[src/rtl/dmem_arbiter.sv]
// rtl/dmem_arbiter.sv - shares a single-port dmem between CPU accesses and VGA burst reads
// The VGA burst yields to the CPU, but never more than STARVE_LIMIT times in a row.
module dmem_arbiter #(
  parameter int STARVE_LIMIT = 3,
  parameter int ADDR_W       = 12,
  parameter int DATA_W       = 32
) (
  input  logic              clock,
  input  logic              reset,
  input  logic              cpu_req,
  input  logic              cpu_we,
  input  logic [ADDR_W-1:0] cpu_addr,
  input  logic [DATA_W-1:0] cpu_wdata,
  output logic              cpu_gnt,
  output logic              cpu_rvalid,
  output logic [DATA_W-1:0] cpu_rdata,
  input  logic              vga_req,
  input  logic [ADDR_W-1:0] vga_base,
  input  logic [3:0]        vga_len,
  output logic              vga_busy,
  output logic              vga_rvalid,
  output logic [DATA_W-1:0] vga_rdata,
  output logic [3:0]        vga_beat,
  output logic              vga_done,
  output logic [ADDR_W-1:0] mem_address,
  output logic [DATA_W-1:0] mem_data,
  output logic              mem_wren,
  input  logic [DATA_W-1:0] mem_q
);

  localparam int SW = (STARVE_LIMIT < 1) ? 1 : $clog2(STARVE_LIMIT + 1);

  typedef enum logic [1:0] {IDLE, BURST, DRAIN} state_t;

  state_t            state;
  logic [ADDR_W-1:0] base_q;
  logic [3:0]        len_q;
  logic [3:0]        beat_q;
  logic [SW-1:0]     starve_cnt;
  logic              cpu_pend;
  logic              vga_pend;
  logic              vga_last_q;
  logic [3:0]        vga_beat_q;
  logic              vga_issue;
  logic [ADDR_W-1:0] vga_addr;

  assign vga_issue = (state == BURST) && (!cpu_req || (starve_cnt == SW'(STARVE_LIMIT)));
  assign cpu_gnt   = cpu_req && !vga_issue;
  assign vga_addr  = base_q + ADDR_W'(beat_q);

  always_comb begin
    mem_address = '0;
    mem_data    = '0;
    mem_wren    = 1'b0;
    if (vga_issue) begin
      mem_address = vga_addr;
    end else if (cpu_gnt) begin
      mem_address = cpu_addr;
      mem_data    = cpu_wdata;
      mem_wren    = cpu_we;
    end
  end

  // Return tags follow the one-cycle dmem read latency; reset drops any in-flight beat.
  always_ff @(posedge clock) begin
    if (reset) begin
      state      <= IDLE;
      base_q     <= '0;
      len_q      <= '0;
      beat_q     <= '0;
      starve_cnt <= '0;
      cpu_pend   <= 1'b0;
      vga_pend   <= 1'b0;
      vga_last_q <= 1'b0;
      vga_beat_q <= '0;
    end else begin
      cpu_pend   <= cpu_gnt && !cpu_we;
      vga_pend   <= vga_issue;
      vga_beat_q <= beat_q;
      vga_last_q <= (beat_q == len_q);
      case (state)
        IDLE: begin
          if (vga_req) begin
            base_q     <= vga_base;
            len_q      <= vga_len;
            beat_q     <= '0;
            starve_cnt <= '0;
            state      <= BURST;
          end
        end
        BURST: begin
          if (vga_issue) begin
            starve_cnt <= '0;
            if (beat_q == len_q) state <= DRAIN;
            else beat_q <= beat_q + 4'd1;
          end else begin
            starve_cnt <= starve_cnt + 1'b1;
          end
        end
        DRAIN: begin
          state      <= IDLE;
          beat_q     <= '0;
          starve_cnt <= '0;
        end
        default: state <= IDLE;
      endcase
    end
  end

  assign vga_busy   = (state != IDLE);
  assign cpu_rvalid = cpu_pend;
  assign cpu_rdata  = cpu_pend ? mem_q : '0;
  assign vga_rvalid = vga_pend;
  assign vga_rdata  = vga_pend ? mem_q : '0;
  assign vga_beat   = vga_pend ? vga_beat_q : 4'd0;
  assign vga_done   = vga_pend && vga_last_q;

endmodule

[config.mk]
export PLATFORM = asap7
export DESIGN_NAME = dmem_arbiter
export DESIGN_NICKNAME = d
export VERILOG_FILES = /design/src/rtl/dmem_arbiter.sv
export SDC_FILE = /design/constraint.sdc
export NUM_CORES = 1
export LEC_CHECK = 0
export BUFFER_PORTS_ARGS = -buffer_cell BUFx2_ASAP7_75t_R
export CELL_PAD_IN_SITES_DETAIL_PLACEMENT = 0
export CELL_PAD_IN_SITES_GLOBAL_PLACEMENT = 1
export CORE_ASPECT_RATIO = 1.25
export CORE_MARGIN = 1.5
export CORE_UTILIZATION = 29
export CORNER = TC
export CTS_CLUSTER_DIAMETER = 8
export DETAILED_ROUTE_END_ITERATION = 6
export PLACE_DENSITY = 0.89
export SYNTH_ARGS = -nofsm -noshare
export SYNTH_HDL_FRONTEND = slang
export SYNTH_SLANG_ARGS = --single-unit
export TNS_END_PERCENT = 5
[constraint.sdc]
# times in ps, capacitances in fF
create_clock -name clock -period 520 [get_ports clock]
set_input_delay 104 -clock clock [delete_from_list [all_inputs] [get_ports clock]]
set_output_delay 104 -clock clock [all_outputs]
set_load 5 [all_outputs]
==> qor_table.md <==
| Stage | Metric | Reported |
|---|---|---|
| setup path | R2R Path Start | state[1] |
| timing | Max-slew violation count | 0 |
| timing | Fin crit period | 503.4 ps |
| timing | Final setup violation count | 0 |
| timing | Final-layout worst hold slack | 70.29 ps |
| cts | Clock-pin transition on the worst setup and hold timing paths | 21 ps |
| finish | Area taken by multi-input logic gates | 23.61 um2 |
| setup path | R2R Path End | base_q[7] |
| setup path | CP Data Arrival Time | 399 ps |
| power | Proportion of power drawn by flip-flops and latches | 0.347 |
| global routing | Wire length of the first global-routing pass | 1804 um |
| floorplanning | Height of the chip | 15.36 um |
| power | Logic gate share of total power | 0.362 |
| global routing | Total global routing overflow | 0 |
| synth | Sequential element share of the synthesized area | 0.2551 |
| setup path | Slowest-stage cell, CP | DFFHQNx1_ASAP7_75t_R |
| cts | Post-CTS repair timing setup buffer count | 0 |
| synth | Proportion of netlist area held by the largest area contributor | 0.2551 |
| placed design | Half-perimeter wire length of the detailed placement result | 1061 um |
| routing | Detailed-route via count | 3,551 |
| power | Total leakage power | 0.05302 uW |
| floorplanning | Area of the core | 119.4 um2 |
| timing | Final period utilization | 0.9681 |
| timing | Worst rel slew slack | 0.1781 |
| synth | Flop and latch count out of synthesis | 31 |
| floorplanning | Number of placed I/O pins | 215 |
| global routing | Global router's overall resource usage | 0.07190 |
| setup path | Crit-path max cell delay | 73 ps |
| synth | Combined area of all synthesized cells | 35.43 um2 |
| synth | Number of nets in the synthesized netlist | 406 |
| power | Total net switching power | 77.54 uW |
| synth | Cells after synthesis | 308 |
| finish | Storage element area | 9.040 um2 |
| setup path | Top fanout value on the critical path | 6 |
| timing | Sum of negative setup slack | 0 ps |
| placed design | Weighted congestion at the end of routability-driven global placement | 0.5454 |
| finish | Share of final-layout standard cells stronger than drive strength 1 | 0.7407 |
| routing | DRC violations left | 0 |
| cts | H-tree depth reported by CTS | 2 |
| worst hold path | Number of stages on the worst hold path | 3 |
| power | Fraction of power spent switching nets | 0.3257 |
| power | Total power density per cell area | 4483 nW/um2 |
| cts | Max Root-Sink Buffers | 2 |
| placed design | Number of input and output port buffers inserted | 214 |
| routing | Drt total wl | 1222 um |
| routing | Post-detailed-route wirelength per cell | 2.040 um |
| timing | Transition time at the pin with the least slew margin | 263.0 ps |
| power | Cell internal pwr | 160.4 uW |
| global routing | Vias in the first global route | 3,368 |
| setup path | Type of element capturing the critical path | primary output |
| synth | Yosys top cell by area | DFFHQNx1_ASAP7_75t_R |
| finish | FILL cells | 629 |
| floorplanning | Floorplan die width | 12.89 um |
| finish | Post-layout util | 0.4447 |
| timing | Number of endpoints with negative hold slack in the final report | 0 |
| floorplanning | Die Footprint | 197.9 um2 |
| routing | Antenna-violating nets left | 0 |
| routing | Number of detailed-route iterations in the first pass | 3 |
| power | Worst VDD drop | 1425 uV |
| synth | Leading post-synthesis cells by cell area | DFFHQNx1_ASAP7_75t_R, AND2x2_ASAP7_75t_R, OA211x2_ASAP7_75t_R |
| synth | Compound-Gate Fraction of Synth Area | 0.1877 |
| cts | Worst-skew pair later-pin latency | 55 ps |
| routing | 1st-iter DRT viols | 73 |
| worst hold path | Min-delay worst type | input port to register |
| worst hold path | Hold path startpoint | cpu_we |
| synth | Async SR Flop Fraction | 0 |
| synth | Largest family of logic cells by synthesized area | simple AND/OR/NAND/NOR gates |
| setup path | Critical-path cell list | NOR2x1, FAx1, MAJx2, MAJx2, OR5x1, XOR2x2, AO32x1, BUFx2 |
| synth | Synth Warn # | 1 |
| synth | Post-synthesis share of cell area spent on full adders, half adders and majority gates | 0.01728 |
| cts | Clock tree from TritonCTS | done |
| synth | Leading cell type by number of instances after synthesis | AND2x2_ASAP7_75t_R |
| cts | Clock sinks | 31 |
| synth | Average instance area after synthesis | 0.1150 um2 |
| setup path | Required time reported for the critical path endpoint | 416 ps |
| floorplanning | Row Count | 45 |
| timing | Final Skew | 3.179 ps |
| run | Number of max-cap violations | 0 |
| finish | Area grow syn2layout | 49.88% |
| timing | Achievable clock frequency | 1986 MHz |
| synth | Fraction of synthesized cell area in xor and xnor cells | 0.05926 |
| cts | Cell chosen for the clock root | BUFx4_ASAP7_75t_R |
| synth | Number of distinct library cells after synthesis | 30 |
| setup path | Slack of the worst reg-to-reg path | 200 ps |
| timing | Setup repair after global routing missed its margin | false |
| finish | Number of diodes added for antenna fixing | 0 |
| global routing | Maximum number of pins on one net before global-route repair | 44 |
| routing | Vias per inst | 5.928 |
| synth | Area share of and/or/nand/nor cells after synthesis | 0.4021 |
| finish | Total Nets Final | 606 |
| power | Clock power share | 0.291 |
| synth | Most common flop cell mapped by yosys | DFFHQNx1_ASAP7_75t_R |
| worst hold path | WHS Endpoint | cpu_rvalid |
| setup path | Type of the setup path with the least slack | register to primary output |
| floorplanning | Initial standard-cell utilization of the core | 0.2967 |
| cts | Number of buffers created by CTS | 5 |
| cts | Post-CTS Resized | 0 |
| setup path | Category of the worst setup path launch point | register |
| cts | Cts hold-fix bufs | 0 |
| setup path | Cell seen most often among critical-path stages | MAJx2_ASAP7_75t_R |
| outcome | Outcome | finished, final reports clean |
| synth | List of most frequent post-synthesis cells | AND2x2_ASAP7_75t_R, DFFHQNx1_ASAP7_75t_R, NAND2x1_ASAP7_75t_R, BUFx2_ASAP7_75t_R |
| setup path | Depth of the worst register-to-register path | 4 |
==> critical path, delay by kind of cell, from the launching register on <==
kind	cells	cell delay (ps)
buffers and inverters	1	30
xor gates and xnor gates	1	37
and+or+nand+nor	2	77
AOI/OAI and AO/OA	1	24
DFF	1	73
adders and majority gates	3	101
==> cells by family (layout without fill, tap and decap cells) <==
kind of cell,after synthesis,in the layout
DFF,31,31
adders and majority gates,4,4
buffers and inverters,42,243
xor gates and xnor gates,13,13
and+or+nand+nor,161,161
AOI/OAI and AO/OA,57,57
==> cell usage in the layout (no fill, tap or decap), drive strengths merged, types with 3 or more instances in the layout <==
cell	n
AO32	9
AND3	9
INV	18
DFFHQN	31
XNOR2	3
OR2	6
NOR2	13
NAND2	20
OA211	18
OAI21	6
OA21	7
MAJ	3
BUF	225
AO21	11
OA31	3
XOR2	10
AND2	101
OR3	6
==> area by class of cell <==
class	instances	share of cell area
timing repair buffer	217	0.2987
sequential	31	0.1702
clock buffer	8	0.02224
tap	90	0.04942
inverter	18	0.01483
multi-input combinational	235	0.4445
==> per-layer routing <==
layer	part of all wire	wire length [um]	track usage
M7	0	0	0
M6	0	0	0
M5	0.070	86	0.03251
M4	0.13	161	0.03867
M3	0.43	525	0.1363
M2	0.37	449	0.1448
==> metrics by stage <==
stage | worst slack [ps] | instances | power (uW) | instance area, um2
3_3_place_gp | 80.62 | 591 | 171.5 | 51.92
3_5_place_dp | 78.77 | 591 | 172.0 | 51.92
6_report | 16.57 | 599 | 238.0 | 53.10
2_1_floorplan | 88.82 | 308 | 145.3 | 35.43
4_1_cts | 15.44 | 599 | 239.7 | 53.10
5_1_grt | 4.000 | 599 | 245.4 | 53.10
==> registers in the layout, indices dropped and copies added, names as in the netlist <==
| register | cells |
|---|---|
| state | 2 |
| base_q | 12 |
| beat_q | 4 |
| len_q | 4 |
| vga_beat_q | 4 |
| vga_rvalid | 1 |
| starve_cnt | 2 |
| cpu_rvalid | 1 |
| vga_last_q | 1 |
==> power groups by stage <==
stage          sequential [uW]  clock (uW)  combinational, uW
2_1_floorplan             84.2           0               61.1
3_3_place_gp              85.4           0               86.1
3_5_place_dp              85.5           0               86.5
4_1_cts                   82.7        70.2               86.9
5_1_grt                   83.0        72.4               90.0
6_report                  82.6        69.2               86.2
==> worst max path at each step <==
stage,start,cells past startpoint,slack (ps),endpoint
5_1_grt,base_q[0],8,4,mem_address[10]
4_1_cts,base_q[0],8,15,mem_address[10]
3_3_place_gp,base_q[0],8,81,mem_address[10]
3_5_place_dp,base_q[0],8,79,mem_address[10]
2_1_floorplan,beat_q[1],8,89,mem_address[10]
6_report,base_q[0],8,17,mem_address[10]
Power figures use the tool's default switching activity.
